$ cat config.mk
export PLATFORM = ihp-sg13g2
export DESIGN_NAME = ctrl_unit_mc
export DESIGN_NICKNAME = d
export VERILOG_FILES = /design/src/rtl/ctrl_unit_mc.sv
export SDC_FILE = /design/constraint.sdc
export NUM_CORES = 1
export LEC_CHECK = 0
export ABC_AREA = 0
export ABC_CLOCK_PERIOD_IN_PS = 1900
export BUFFER_PORTS_ARGS = -buffer_cell sg13g2_buf_2
export CAP_MARGIN = 20
export CORE_MARGIN = 20
export CORE_UTILIZATION = 54
export CTS_CLUSTER_SIZE = 8
export DETAILED_ROUTE_END_ITERATION = 8
export GPL_TIMING_DRIVEN = 0
export PLACE_DENSITY = 0.86
export SLEW_MARGIN = 15
export SYNTH_ARGS = -nofsm -noshare
export SYNTH_HDL_FRONTEND = slang
export SYNTH_SLANG_ARGS = --single-unit
export TNS_END_PERCENT = 50
$ cat constraint.sdc
create_clock -name clk -period 1.9 [get_ports clk]
set_input_delay 0.19 -clock clk [delete_from_list [all_inputs] [get_ports clk]]
set_output_delay 0.19 -clock clk [all_outputs]
set_load 0.02 [all_outputs]
$ cat src/rtl/ctrl_unit_mc.sv
// ---------------------------------------------------------------------------
// ctrl_unit_mc : multicycle control unit for the MIPS-subset datapath.
//
// Sequences fetch / decode / execute / memory / write-back for R-type
// add/sub/and/slt, addi, beq/bne, lw/sw and j, with configurable memory wait
// states and precise traps for invalid opcodes and arithmetic overflow.
//
// Parameters
//   MEM_WAIT   : extra memory cycles before read data is valid (0..7)
//   EXC_ENABLE : 1 = overflow / invalid opcode trap, 0 = ignored / NOP
//   EXC_VECTOR : handler address presented on ExcVector
//
// Ports
//   clk, reset                       clock, synchronous active-high reset
//   Instruction_31_26                opcode from the instruction register
//   Instruction_15_0                 immediate field, funct = [5:0]
//   Overflow, Zero, LT               ALU flags (combinational, same cycle)
//   WritePC .. WriteEPC              register / memory write enables
//   memAddrCtrl                      0 PC, 1 ALUOut
//   ALUSrcACtrl                      0 PC, 1 A
//   ALUSrcBCtrl                      00 B, 01 4, 10 sext imm, 11 sext imm<<2
//   PCSrcCtrl                        00 ALU, 01 ALUOut, 10 jump, 11 ExcVector
//   WriteRegCtrl                     00 rt, 01 rd, 11 $29
//   WriteDataCtrl                    00 ALUOut, 01 MDR, 11 const 227
//   ALUCtrl                          001 add, 010 sub, 011 and, 111 compare
//   ExcVector, ExcCause, resetOut    trap address, last trap cause, in-reset
// ---------------------------------------------------------------------------
module ctrl_unit_mc #(
    parameter int unsigned MEM_WAIT   = 2,
    parameter bit          EXC_ENABLE = 1'b1,
    parameter logic [31:0] EXC_VECTOR = 32'h000000FF
) (
    input  logic        clk,
    input  logic        reset,
    input  logic [5:0]  Instruction_31_26,
    input  logic [15:0] Instruction_15_0,
    input  logic        Overflow,
    input  logic        Zero,
    input  logic        LT,
    output logic        WritePC,
    output logic        WriteA,
    output logic        WriteB,
    output logic        WriteALUOut,
    output logic        WriteMDR,
    output logic        WriteMem,
    output logic        WriteInstruction,
    output logic        WriteReg,
    output logic        WriteEPC,
    output logic        memAddrCtrl,
    output logic        ALUSrcACtrl,
    output logic [1:0]  ALUSrcBCtrl,
    output logic [1:0]  PCSrcCtrl,
    output logic [1:0]  WriteRegCtrl,
    output logic [1:0]  WriteDataCtrl,
    output logic [2:0]  ALUCtrl,
    output logic [31:0] ExcVector,
    output logic [1:0]  ExcCause,
    output logic        resetOut
);

    localparam logic [2:0] WAIT_C = 3'(MEM_WAIT);

    localparam logic [5:0] OP_R    = 6'b000000;
    localparam logic [5:0] OP_J    = 6'b000010;
    localparam logic [5:0] OP_BEQ  = 6'b000100;
    localparam logic [5:0] OP_BNE  = 6'b000101;
    localparam logic [5:0] OP_ADDI = 6'b001000;
    localparam logic [5:0] OP_LW   = 6'b100011;
    localparam logic [5:0] OP_SW   = 6'b101011;

    localparam logic [5:0] FN_ADD  = 6'b100000;
    localparam logic [5:0] FN_SUB  = 6'b100010;
    localparam logic [5:0] FN_AND  = 6'b100100;
    localparam logic [5:0] FN_SLT  = 6'b101010;

    typedef enum logic [3:0] {
        S_RESET, S_FETCH, S_DECODE, S_EXEC_R, S_WB_R, S_EXEC_I, S_WB_I,
        S_BRANCH, S_JUMP, S_MEM_ADDR, S_MEM_RD, S_MEM_WB, S_MEM_WR, S_EXC
    } state_t;

    typedef struct packed {
        logic       wpc;
        logic       wa;
        logic       wb;
        logic       walu;
        logic       wmdr;
        logic       wmem;
        logic       wir;
        logic       wreg;
        logic       wepc;
        logic       maddr;
        logic       srca;
        logic [1:0] srcb;
        logic [1:0] pcsrc;
        logic [1:0] regdst;
        logic [1:0] wdata;
        logic [2:0] alu;
        logic       rst_out;
    } ctrl_t;

    state_t      state_r, state_nx_s;
    logic [2:0]  cnt_r, cnt_nx_s;
    logic        trap_r, trap_nx_s;
    logic [1:0]  cause_r, cause_nx_s;
    ctrl_t       out_r;

    logic        last_s;
    logic        funct_ok_s;
    logic        addsub_s;
    logic [2:0]  alu_funct_s;
    logic        unused_s;

    // Moore decode of a state; last = final counted cycle of that state,
    // trap = overflow already captured for the coming write-back.
    function automatic ctrl_t decode(input state_t st, input logic last,
                                     input logic trap, input logic [2:0] alu_r);
        ctrl_t c;
        c = '0;
        case (st)
            S_RESET: begin
                c.wreg    = 1'b1;
                c.regdst  = 2'b11;
                c.wdata   = 2'b11;
                c.rst_out = 1'b1;
            end
            S_FETCH: begin
                c.srcb = 2'b01;
                c.alu  = 3'b001;
                c.wpc  = last;
                c.wir  = last;
            end
            S_DECODE: begin
                c.wa   = 1'b1;
                c.wb   = 1'b1;
                c.walu = 1'b1;
                c.srcb = 2'b11;
                c.alu  = 3'b001;
            end
            S_EXEC_R: begin
                c.srca = 1'b1;
                c.alu  = alu_r;
                c.walu = 1'b1;
            end
            S_WB_R: begin
                c.wreg   = ~trap;
                c.regdst = 2'b01;
            end
            S_EXEC_I: begin
                c.srca = 1'b1;
                c.srcb = 2'b10;
                c.alu  = 3'b001;
                c.walu = 1'b1;
            end
            S_WB_I: begin
                c.wreg = ~trap;
            end
            S_BRANCH: begin
                c.srca  = 1'b1;
                c.alu   = 3'b111;
                c.pcsrc = 2'b01;
            end
            S_JUMP: begin
                c.pcsrc = 2'b10;
                c.wpc   = 1'b1;
            end
            S_MEM_ADDR: begin
                c.srca = 1'b1;
                c.srcb = 2'b10;
                c.alu  = 3'b001;
                c.walu = 1'b1;
            end
            S_MEM_RD: begin
                c.maddr = 1'b1;
                c.wmdr  = last;
            end
            S_MEM_WB: begin
                c.wreg  = 1'b1;
                c.wdata = 2'b01;
            end
            S_MEM_WR: begin
                c.maddr = 1'b1;
                c.wmem  = 1'b1;
            end
            S_EXC: begin
                c.wepc  = 1'b1;
                c.srcb  = 2'b01;
                c.alu   = 3'b010;
                c.wpc   = 1'b1;
                c.pcsrc = 2'b11;
            end
            default: c = '0;
        endcase
        return c;
    endfunction

    // LT needs no control action (ALUOut already holds the slt result).
    assign unused_s = ^{LT, Instruction_15_0[15:6]};
    assign last_s   = (cnt_r == WAIT_C);

    // funct decode: validity, add/sub overflow class and ALU operation.
    always_comb begin
        funct_ok_s  = 1'b1;
        addsub_s    = 1'b0;
        alu_funct_s = 3'b001;
        case (Instruction_15_0[5:0])
            FN_ADD:  addsub_s = 1'b1;
            FN_SUB: begin
                addsub_s    = 1'b1;
                alu_funct_s = 3'b010;
            end
            FN_AND:  alu_funct_s = 3'b011;
            FN_SLT:  alu_funct_s = 3'b111;
            default: funct_ok_s  = 1'b0;
        endcase
    end

    // Next-state, captured-overflow and trap-cause logic.
    always_comb begin
        state_nx_s = state_r;
        trap_nx_s  = trap_r;
        cause_nx_s = cause_r;
        case (state_r)
            S_RESET:  state_nx_s = S_FETCH;
            S_FETCH:  state_nx_s = last_s ? S_DECODE : S_FETCH;
            S_DECODE: begin
                if ((Instruction_31_26 == OP_R) && funct_ok_s) begin
                    state_nx_s = S_EXEC_R;
                end else if (Instruction_31_26 == OP_ADDI) begin
                    state_nx_s = S_EXEC_I;
                end else if ((Instruction_31_26 == OP_BEQ) || (Instruction_31_26 == OP_BNE)) begin
                    state_nx_s = S_BRANCH;
                end else if ((Instruction_31_26 == OP_LW) || (Instruction_31_26 == OP_SW)) begin
                    state_nx_s = S_MEM_ADDR;
                end else if (Instruction_31_26 == OP_J) begin
                    state_nx_s = S_JUMP;
                end else if (EXC_ENABLE) begin
                    state_nx_s = S_EXC;
                    cause_nx_s = 2'b01;
                end else begin
                    state_nx_s = S_FETCH;
                end
            end
            S_EXEC_R: begin
                state_nx_s = S_WB_R;
                trap_nx_s  = EXC_ENABLE & addsub_s & Overflow;
            end
            S_EXEC_I: begin
                state_nx_s = S_WB_I;
                trap_nx_s  = EXC_ENABLE & Overflow;
            end
            S_WB_R, S_WB_I: begin
                if (trap_r) begin
                    state_nx_s = S_EXC;
                    cause_nx_s = 2'b10;
                end else begin
                    state_nx_s = S_FETCH;
                end
            end
            S_MEM_ADDR: state_nx_s = (Instruction_31_26 == OP_LW) ? S_MEM_RD : S_MEM_WR;
            S_MEM_RD:   state_nx_s = last_s ? S_MEM_WB : S_MEM_RD;
            S_BRANCH, S_JUMP, S_MEM_WB, S_MEM_WR, S_EXC: state_nx_s = S_FETCH;
            default:    state_nx_s = S_RESET;
        endcase
        // Counter clears on every state change and saturates at MEM_WAIT.
        if (state_nx_s != state_r) begin
            cnt_nx_s = 3'd0;
        end else if (last_s) begin
            cnt_nx_s = cnt_r;
        end else begin
            cnt_nx_s = cnt_r + 3'd1;
        end
    end

    // State, counter, cause and registered output decode of the next state.
    always_ff @(posedge clk) begin
        if (reset) begin
            state_r <= S_RESET;
            cnt_r   <= 3'd0;
            trap_r  <= 1'b0;
            cause_r <= 2'b00;
            out_r   <= decode(S_RESET, 1'b0, 1'b0, 3'b001);
        end else begin
            state_r <= state_nx_s;
            cnt_r   <= cnt_nx_s;
            trap_r  <= trap_nx_s;
            cause_r <= cause_nx_s;
            out_r   <= decode(state_nx_s, (cnt_nx_s == WAIT_C), trap_nx_s, alu_funct_s);
        end
    end

    // Branch write is the single Mealy term: taken depends on this cycle's Zero.
    assign WritePC = out_r.wpc |
                     ((state_r == S_BRANCH) &&
                      ((Instruction_31_26 == OP_BNE) ? ~Zero : Zero));

    assign WriteA           = out_r.wa;
    assign WriteB           = out_r.wb;
    assign WriteALUOut      = out_r.walu;
    assign WriteMDR         = out_r.wmdr;
    assign WriteMem         = out_r.wmem;
    assign WriteInstruction = out_r.wir;
    assign WriteReg         = out_r.wreg;
    assign WriteEPC         = out_r.wepc;
    assign memAddrCtrl      = out_r.maddr;
    assign ALUSrcACtrl      = out_r.srca;
    assign ALUSrcBCtrl      = out_r.srcb;
    assign PCSrcCtrl        = out_r.pcsrc;
    assign WriteRegCtrl     = out_r.regdst;
    assign WriteDataCtrl    = out_r.wdata;
    assign ALUCtrl          = out_r.alu;
    assign resetOut         = out_r.rst_out;
    assign ExcCause         = cause_r;
    assign ExcVector        = EXC_VECTOR;

endmodule
==> run metrics, run 1 <==
highest achievable clock rate=approximately 580 MHz; starting density of the core=0.5695; Unique masters post-synth=33; Post-DP Area=approximately 4200 sq um; number of filler instances in the final layout=slightly below 300; Hold Crit Class=in2reg; CTS clock-pin slew for the worst setup and hold paths=0.04 ns; leakage power=120.5 nW; horizontal extent of the die=119.2 um; Finished Cell Area=~4400 sq um; number of synthesized register bits=30; cell-by-cell trace of the critical path=buf_8 > buf_1 > inv_1 > nand2_1 > a21oi_1 > a221oi_1 > buf_4 > buf_1 > and3_1 > and4_1 > a21o_1; clock tree from TritonCTS=done; Tightest Pin Transition=a little over 0.3 ns; mean instance size in the synthesized netlist=14.18 sq um; Critical Path Slowest Stage Cell=sg13g2_dfrbpq_1; residual overflow from global routing=0; top-level port count=84; CORE AREA=a little under 6000 sq um; antenna diode count=0; Die Outline Area=between 10000 and 15000 sq um; type of the worst setup path=reg2reg; GR Layer Usage Metal4=0.002722; RD Place Congestion=about 0.54; Metal3 layer usage reported by global route=0.1156; number of H-tree branching levels=3; Root Buffer=sg13g2_buf_4; total setup violations reported at the end of the flow=0; number of pins with negative max-slew slack in the final report=0; power density relative to cell area=310.4 nW/um^2; Crit path required time=~2.0 ns; Clock Sink Count=30; critical path data arrival time=about 1.8 ns; count of input and output buffers=40; most used routing layer in global routing=Metal2; wire length of the first global-routing pass=11130 um; DRC violation count after routing=0; post-synthesis instance area=approximately 3400 sq um; wire length per cell after detailed routing=20.16 um; HPWL after DPL=around 5900 um; number of global-route vias before repair=1809; outcome=finished, final reports clean; antenna violations before repair=0; setup clock skew after layout=around 0.0048 ns; Hold Path Depth=2; Area growth syn-to-layout=28.91%; vertical extent of the die=between 100 and 150 um; library cell with the largest summed area after synthesis=sg13g2_dfrbpq_1; num tapcells=0; Initial DRT Pass Iterations=4; leading cell type by number of instances after synthesis=sg13g2_buf_1; Detailed Route Iter0 Violations=131; most numerous cell types in the synthesized netlist=45 x sg13g2_buf_1, 32 x sg13g2_nor2_1, 30 x sg13g2_dfrbpq_1, 18 x sg13g2_a21oi_1, 17 x sg13g2_nand2_1; share of final-layout standard cells stronger than drive strength 1=0.1775; final hold violation count=0; relative slew slack=0.8795; time the worst path needs with I/O delays and setup=~1.7 ns; count of mapped cells out of synthesis=239; total negative setup slack=0 ns; startpoint type of the worst setup path=flop; total of max-cap violations=0; fin crit share=0.9050; YS warnings=1; Layout Nets=382; most frequently used flop master after synthesis=sg13g2_dfrbpq_1; floorplan row count=20; RSZ-0062 raised after global routing=no; maximum number of pins on one net before global-route repair=9; antenna-violating nets left=0; share of synthesized area occupied by flip-flops and latches=0.4336; Tot GR Track Use=0.07279; dominant cell type by count on the critical path=sg13g2_buf_1; number of buffers on the longest clock path=2; length in cells of the worst reg-to-reg path=11; maximum fanout along the worst path=8; area share of the largest cell type after synthesis=0.4336; top post-synthesis cells by area=sg13g2_dfrbpq_1 43%, sg13g2_buf_1 9.6%, sg13g2_nor2_1 6.9%; worst stage delay on the critical path=0.19 ns; largest vdd supply drop=~3.4 mV; vias=1757; type of element capturing the critical path=flop; number of vias per cell after detailed routing=approximately 5; number of CTS-inserted buffers=9; max-fanout violation count=0; Skew-Pair Late Insertion Delay=between 0.2 and 0.25 ns; Post-Route WL=7157 um; grt Metal2 use=0.1817
sequential cells by signal, summed over array words and instances (netlist names), 2 cells and up:
signal	cells
ALUCtrl	3
ALUSrcBCtrl	2
ExcCause	2
PCSrcCtrl	2
WriteRegCtrl	2
cnt_r	3
state_r	4
cells in the final DEF, fill, tap and decap left out, types with 11 or more instances in the layout:
master	n
sg13g2_o21ai_1	12
sg13g2_nor2_1	31
sg13g2_a21oi_1	18
sg13g2_dfrbpq_1	30
sg13g2_buf_2	40
sg13g2_tiehi	38
sg13g2_tielo	24
sg13g2_nand2_1	17
sg13g2_buf_1	50
sg13g2_buf_4	11
report_power, final:
part / internal [mW] / switching (mW)
clock: 0.176 / 0.150
combinational: 0.0567 / 0.0985
sequential: 0.870 / 0.00527
total: 1.10 / 0.254
timing repair:
item,in CTS,in global routing
resized for setup,0,1
setup buffers,0,0
setup endpoints to repair,0,1
hold buffers,0,0
per-layer routing:
layer   up-vias  wire length (um)
Metal3       59              3178
Metal5        -                29
Metal4        2               383
Metal1      955                 -
Metal2      741              3566
per-stage QoR:
| stage | cells | worst slack (ns) | power, mW | hold slack [ns] | utilization |
|---|---|---|---|---|---|
| global placement | 339 | 0.3451 | 1.029 | 0.2804 | 0.7037 |
| CTS | 355 | 0.1206 | 1.359 | 0.1438 | 0.7335 |
| global route | 355 | 0.01908 | 1.407 | 0.1435 | 0.7341 |
| detailed placement | 344 | 0.1235 | 1.034 | 0.2913 | 0.7098 |
| floorplan | 299 | 0.5832 | 0.9903 | 0.2526 | - |
| finish | 355 | 0.1804 | 1.356 | 0.1496 | 0.7341 |
cells by family after synthesis:
family / Yosys count / synth area share
compound gates: 43 / 0.1333
other cells: 2 / 0.004283
buf+inv: 57 / 0.1317
xor+xnor: 5 / 0.02141
flops: 30 / 0.4336
mux: 1 / 0.005353
simple gates: 101 / 0.2703
critical path, delay by kind of cell, from the launching register on:
kind / cells / cell delay (ns)
AND/OR/NAND/NOR: 3 / 0.42
AO/OA/AOI/OAI: 3 / 0.33
buffers and inverters: 5 / 0.67
flip-flops: 1 / 0.19
worst paths after layout:
check / startpoint / endpoint / slack [ns]
hold reg to reg: cnt_r[0] / cnt_r[0] / 0.30
setup reg to reg: state_r[2] / out_r[22] / 0.18
setup / recovery: state_r[2] / out_r[22] / 0.18
hold / removal: reset / state_r[2] / 0.15
layout make-up:
class	count	area [sq um]	share of cell area
inverters	8	43.55	0.009967
flip-flops and latches	30	1470	0.3364
repair buffers	45	399.2	0.09136
tie cells	62	450.0	0.1030
clock inverters	2	10.89	0.002492
plain buffers	49	402.8	0.09219
clock buffers	9	130.6	0.02990
multi-input cells	150	1462	0.3347
Note: power is estimated with default switching activity, not from simulation.
==> run 2, diff against run 1 <==
--- a/config.mk
+++ b/config.mk
@@ -7,13 +7,13 @@
 export LEC_CHECK = 0
 export ABC_AREA = 0
-export ABC_CLOCK_PERIOD_IN_PS = 1900
+export ABC_CLOCK_PERIOD_IN_PS = 1830
 export BUFFER_PORTS_ARGS = -buffer_cell sg13g2_buf_2
 export CAP_MARGIN = 20
 export CORE_MARGIN = 20
-export CORE_UTILIZATION = 54
+export CORE_UTILIZATION = 50
 export CTS_CLUSTER_SIZE = 8
 export DETAILED_ROUTE_END_ITERATION = 8
 export GPL_TIMING_DRIVEN = 0
-export PLACE_DENSITY = 0.86
+export PLACE_DENSITY = 0.81
 export SLEW_MARGIN = 15
 export SYNTH_ARGS = -nofsm -noshare
==> constraint.sdc (replaced) <==
create_clock -name clk -period 1.83 [get_ports clk]
set_input_delay 0.183 -clock clk [delete_from_list [all_inputs] [get_ports clk]]
set_output_delay 0.183 -clock clk [all_outputs]
set_load 0.01 [all_outputs]
==> run 2 against run 1 <==
  * Combinational power is 8% lower
  * Sequential share of layout area hardly changed
  * Critical path depth is 2 lower
  * Power is 2.4% higher
  * Clock power is 4% higher
  * Flip-flop and latch count stayed put
  * Via count is 1.2% lower
  * Clock-buffer cell count stayed put
  * Largest power group unchanged
  * Core utilization is 6.3 points lower
  * Wire length is 2.7% lower
  * First-iteration DRC count is 14% lower
  * Non-clock buffer count stayed put
  * Largest cell class unchanged
==> run metrics, run 2 (synthesized netlist as in run 1, its figures left out) <==
total of max-cap violations=0 (unchanged); wire length of the first global-routing pass=10620 um (-4.6%); number of buffers on the longest clock path=2 (unchanged); top library cells by usage in the layout, fill and taps aside=49 x sg13g2_buf_1, 41 x sg13g2_buf_2, 38 x sg13g2_tiehi, 31 x sg13g2_nor2_1, 30 x sg13g2_dfrbpq_1; final standard cell utilization of the core=0.6708 (-0.06330); num tapcells=0 (unchanged); number of pins with negative max-slew slack in the final report=0 (unchanged); worst stage delay on the critical path=0.26 ns (+0.07 ns); cell-by-cell trace of the critical path=buf_8 > buf_1 > nand2b_2 > nor2_1 > a221oi_1 > nand3_1 > nor2_2 > and4_1 > a21o_1; type of the worst setup path=reg2reg; Crit path required time=1.94 ns (-0.07 ns); type of element capturing the critical path=flop; grt Metal2 use=0.1626 (-0.01908); Post-DP Area=4224 sq um (unchanged); starting density of the core=0.5202 (-0.04932); number of hold-repair buffers added at the cts stage=0 (unchanged); share of final-layout standard cells stronger than drive strength 1=0.1803 (+0.002817); Initial DRT Pass Iterations=4 (unchanged); Cells after DPL=344 (unchanged); Tightest Pin Transition=0.2710 ns (-0.03108 ns); Critical Path Slowest Stage Cell=sg13g2_nand3_1; Skew-Pair Late Insertion Delay=0.22 ns (about the same); area occupied by registers=1470 sq um (unchanged); top-level port count=84 (unchanged); antenna violations before repair=0 (unchanged); clock tree from TritonCTS=done; count of input and output buffers=40 (unchanged); Root Buffer=sg13g2_buf_4; Layout Nets=382 (unchanged); horizontal extent of the die=122.3 um (+2.6%); final cell count without fillers=355 (unchanged); maximum number of pins on one net before global-route repair=9 (unchanged); largest vdd supply drop=3.312 mV (-1.2%); max reg flops=4 (unchanged); total setup violations reported at the end of the flow=0 (unchanged); total power draw=1.389 mW (+2.4%); vertical extent of the die=122.3 um (+2.6%); time the worst path needs with I/O delays and setup=1.717 ns (-0.002570 ns); max-fanout violation count=0 (unchanged); number of H-tree branching levels=3 (unchanged); maximum fanout along the worst path=8 (unchanged); GR Layer Usage Metal4=0.002921 (+0.0001991); most used routing layer in global routing=Metal2; relative slew slack=0.8919 (+0.01240); CTS resizes=0 (unchanged); number of vias per cell after detailed routing=4.890 (-1.2%); outcome=finished, final reports clean; Metal3 layer usage reported by global route=0.1085 (-0.007062); Clock Sink Count=30 (unchanged); post-CTS setup buffers=0 (unchanged); Finished Cell Area=4371 sq um (about the same); startpoint type of the worst setup path=flop; highest achievable clock rate=582.4 MHz (+0.15%); residual overflow from global routing=0 (unchanged); leakage power=151.0 nW (+25%); Tot GR Track Use=0.06683 (-0.005959); final hold violation count=0 (unchanged); floorplan row count=21 (+5.0%); antenna-violating nets left=0 (unchanged); CORE AREA=6516 sq um (+9.5%); Post-Route WL=6965 um (-2.7%); number of filler instances in the final layout=362 (+23%); vias=1736 (-1.2%); RSZ-0062 raised after global routing=yes; power density relative to cell area=317.7 nW/um^2 (+2.4%); number of CTS-inserted buffers=9 (unchanged); CTS clock-pin slew for the worst setup and hold paths=0.04 ns (about the same); Multi-input gate area=1462 sq um (unchanged); HPWL after DPL=5742 um (-3.5%); critical path data arrival time=1.82 ns (about the same); DRC violation count after routing=0 (unchanged); wire length the detailed router placed on Metal2=3556 um (-0.28%); fin crit share=0.9382 (+0.03321); register containing the most flip-flops in the final layout=state_r; antenna diode count=0 (unchanged); Metal4 wire length=247 um (-36%); Detailed Route Iter0 Violations=113 (-14%); number of global-route vias before repair=1753 (-3.1%); setup clock skew after layout=0.003679 ns (-0.001077 ns); routed length on Metal3=3161 um (-0.53%); wire length per cell after detailed routing=19.62 um (-2.7%); leading cell type in the layout, fill and taps excluded=sg13g2_buf_1; Hold Crit Class=in2reg; total negative setup slack=0 ns (unchanged); RD Place Congestion=0.5214 (-3.1%); Die Outline Area=14960 sq um (+5.3%); Area growth syn-to-layout=28.96% (about the same)
## run 2: changes by cell type in the layout (fill, tap and decap cells not counted)
cell / delta
sg13g2_buf_2: +1
sg13g2_buf_1: -1
## run 2: final timing paths
path / start / slack, ns / to / cells after the start
setup reg to reg: state_r[2] / 0.11 / out_r[22] / 9
hold reg to reg: cnt_r[0] / 0.30 / cnt_r[0] / 1
hold / removal: reset / 0.14 / state_r[2] / 2
setup / recovery: state_r[2] / 0.11 / out_r[22] / 9
## run 2: area by class of cell
type	instances	share of cell area
Timing Repair Buffer	45	0.09174
Clock inverter	2	0.002491
Multi-Input combinational cell	150	0.3346
Buffer	49	0.09215
Tie cell	62	0.1029
Clock buffer	9	0.02989
Inverter	8	0.009963
Sequential cell	30	0.3362
## run 2: critical path, delay by kind of cell (launching register included)
family                 cells  cell delay, ns
flip-flops                 1            0.19
AND/OR/NAND/NOR            5            0.94
buffers and inverters      2            0.23
AO/OA/AOI/OAI              2            0.24
## run 2: layer usage
metal / vias to the layer above / share of wire
Metal1: 951 / -
Metal2: 739 / 0.51
Metal3: 46 / 0.45
Metal4: 0 / 0.035
Metal5: - / 0
## run 2: power breakdown
group	switching (mW)	internal, mW
Clock	0.155	0.182
Sequential	0.00528	0.903
Combinational	0.0839	0.0585
Total	0.244	1.14
## run 2: stage by stage
stage	hold slack [ns]	setup slack, ns
2_1_floorplan	0.2456	0.5202
6_report	0.1424	0.1130
5_1_grt	0.1240	-0.004506
3_3_place_gp	0.2809	0.2782
4_1_cts	0.1300	0.03564
3_5_place_dp	0.2867	0.05058
==> run 3, diff against run 2 <==
Settings changed: CORE_MARGIN 20 to 24, REMOVE_ABC_BUFFERS set to 1.
==> run 3 against run 2 <==
  * Final area down 8.4%
  * Combinational power shrank 14%
  * Clock power about the same
  * Clock skew rose by 0.0032 ns
  * Flip-flop and latch count unchanged
  * Critical path depth rose by 1
  * Non-clock buffer count down 44
  * Register-to-register slack better by 0.06 ns
  * Worst hold slack improved by 0.041 ns
  * Sequential share of layout area rose by 3.1 points
  * Critical endpoint is now ALUSrcACtrl
  * Highest routed layer unchanged
==> run metrics, run 3 (synthesized netlist as in run 1, its figures left out) <==
num tapcells=0 (unchanged); Initial DRT Pass Iterations=4 (unchanged); max-fanout violation count=0 (unchanged); final hold violation count=0 (unchanged); wire length of the first global-routing pass=10750 um (+1.2%); Cells after DPL=299 (-13%); power density relative to cell area=342.2 nW/um^2 (+7.7%); count of input and output buffers=40 (unchanged); residual overflow from global routing=0 (unchanged); highest achievable clock rate=604.0 MHz (+3.7%); final hold slack=0.1838 ns (+0.04141 ns); Tot GR Track Use=0.05804 (-0.008789); fin crit share=0.9047 (-0.03350); Layout Nets=338 (-12%); Hold Crit Class=in2reg; top library cells by usage in the layout, fill and taps aside=42 x sg13g2_buf_2, 38 x sg13g2_tiehi, 32 x sg13g2_nor2_1, 30 x sg13g2_dfrbpq_1, 24 x sg13g2_tielo; setup clock skew after layout=0.006854 ns (+0.003175 ns); critical path data arrival time=1.74 ns (-0.08 ns); total of max-cap violations=0 (unchanged); clock tree from TritonCTS=done; number of vias per cell after detailed routing=5.109 (+4.5%); vertical extent of the die=130.3 um (+6.5%); type of the worst setup path=reg2reg; Detailed Route Iter0 Violations=130 (+15%); number of hold-repair buffers added at the cts stage=0 (unchanged); number of global-route vias before repair=1589 (-9.4%); wire length per cell after detailed routing=22.94 um (+17%); type of element capturing the critical path=flop; HPWL after DPL=6027 um (+5.0%); antenna violations before repair=0 (unchanged); max reg flops=4 (unchanged); number of H-tree branching levels=3 (unchanged); antenna-violating nets left=0 (unchanged); Post-Route WL=7135 um (+2.4%); final cell count without fillers=311 (-12%); register containing the most flip-flops in the final layout=state_r; switching share of power=0.1763 (+0.0004223); Die Outline Area=16990 sq um (+14%); CTS clock-pin slew for the worst setup and hold paths=0.04 ns (about the same); maximum fanout along the worst path=8 (unchanged); number of pins with negative max-slew slack in the final report=0 (unchanged); relative slew slack=0.8824 (-0.009557); Worst R2R Start=state_r[1]; startpoint type of the worst setup path=flop; Root Buffer=sg13g2_buf_4; origin of the worst setup path=state_r[1]; Area growth syn-to-layout=18.09%; Clock Sink Count=30 (unchanged); largest vdd supply drop=2.058 mV (-38%); vias=1589 (-8.5%); Tightest Pin Transition=0.2950 ns (+0.02396 ns); leading cell type in the layout, fill and taps excluded=sg13g2_buf_2; horizontal extent of the die=130.3 um (+6.5%); starting density of the core=0.5202 (unchanged); leakage power=170.9 nW (+13%); number of filler instances in the final layout=376 (+3.9%); number of buffers on the longest clock path=2 (unchanged); maximum number of pins on one net before global-route repair=9 (unchanged); Cell Int Power=1.128 mW (-1.4%); antenna diode count=0 (unchanged); CORE AREA=6516 sq um (unchanged); Crit path required time=1.91 ns (-0.03 ns); RD Place Congestion=0.5181 (-0.63%); floorplan row count=21 (unchanged); total setup violations reported at the end of the flow=0 (unchanged); RSZ-0062 raised after global routing=no; outcome=finished, final reports clean; part of the total power dissipated in combinational logic=0.089 (-0.014); part of the power in the clock network=0.248 (+0.005); startpoint of the tightest hold check path=Instruction_15_0[3]; DRC violation count after routing=0 (unchanged); number of CTS-inserted buffers=9 (unchanged); proportion of power drawn by flip-flops and latches=0.663 (+0.009); time the worst path needs with I/O delays and setup=1.656 ns (-0.06131 ns); net load switching power=241.4 uW (-1.1%); top-level port count=84 (unchanged); total negative setup slack=0 ns (unchanged); Skew-Pair Late Insertion Delay=0.22 ns (about the same); share of final-layout standard cells stronger than drive strength 1=0.1929 (+0.01264)
## run 3: cell count changes in the layout (fill, tap and decap cells not counted), sizes merged
cell	delta
buf	-44
## run 3: power by group through the flow
stage	Sequential [mW]	Combinational [mW]	Clock (mW)
2_1_floorplan	0.922	0.0646	0
3_3_place_gp	0.920	0.107	0
3_5_place_dp	0.917	0.116	0
4_1_cts	0.908	0.117	0.352
5_1_grt	0.908	0.137	0.380
6_report	0.908	0.122	0.339
## run 3: final timing paths
| kind | endpoint | cells past startpoint | slack [ns] |
|---|---|---|---|
| worst min-delay path | ALUCtrl[2] | 3 | 0.18 |
| worst max-delay path | ALUSrcACtrl | 10 | 0.17 |
| worst max register to register | ALUSrcACtrl | 10 | 0.17 |
| worst min register to register | cnt_r[0] | 1 | 0.30 |
## run 3: cell type report
type                            instances  area [sq um]  area share
Clock buffer                            9         130.6     0.03264
Sequential cell                        30          1470      0.3672
Inverter                                8         43.55     0.01088
Tie cell                               62         450.0      0.1124
Multi-Input combinational cell        150          1459      0.3645
Clock inverter                          2         10.89    0.002720
Timing Repair Buffer                   50         439.1      0.1097
## run 3: critical path, cell delays in order, from the launching register on
cell and delay [ns]:
sg13g2_dfrbpq_1 0.17, sg13g2_buf_1 0.16, sg13g2_buf_2 0.16, sg13g2_nor2b_1 0.14
sg13g2_nand2_1 0.11, sg13g2_a221oi_1 0.16, sg13g2_a221oi_1 0.11, sg13g2_buf_2 0.16
sg13g2_xor2_1 0.14, sg13g2_nand2_1 0.11, sg13g2_a21oi_1 0.11
## run 3: through the flow
step	worst slack, ns	util	cell area (sq um)	power [mW]
after floorplan	0.3140	-	3422	0.9868
after global placement	-0.04587	0.5809	3785	1.027
after detailed placement	0.1095	0.5909	3850	1.033
after CTS	0.07895	0.6126	3992	1.376
after global routing	0.007585	0.6143	4003	1.426
final	0.1743	0.6143	4003	1.370
## run 3: routing by layer
layer | vias up | share of wire | wire length [um] | GRT usage
Metal5 | - | 0 | 0 | 0
Metal4 | 0 | 0.026 | 188 | 0
Metal3 | 43 | 0.41 | 2893 | 0.08432
Metal2 | 680 | 0.57 | 4053 | 0.1565
Metal1 | 866 | - | - | -
## run 3: what timing repair did
| action | CTS | global route |
|---|---|---|
| resized for setup | 0 | 2 |
| setup buffers | 0 | 1 |
| endpoints found under the setup margin | 0 | 7 |
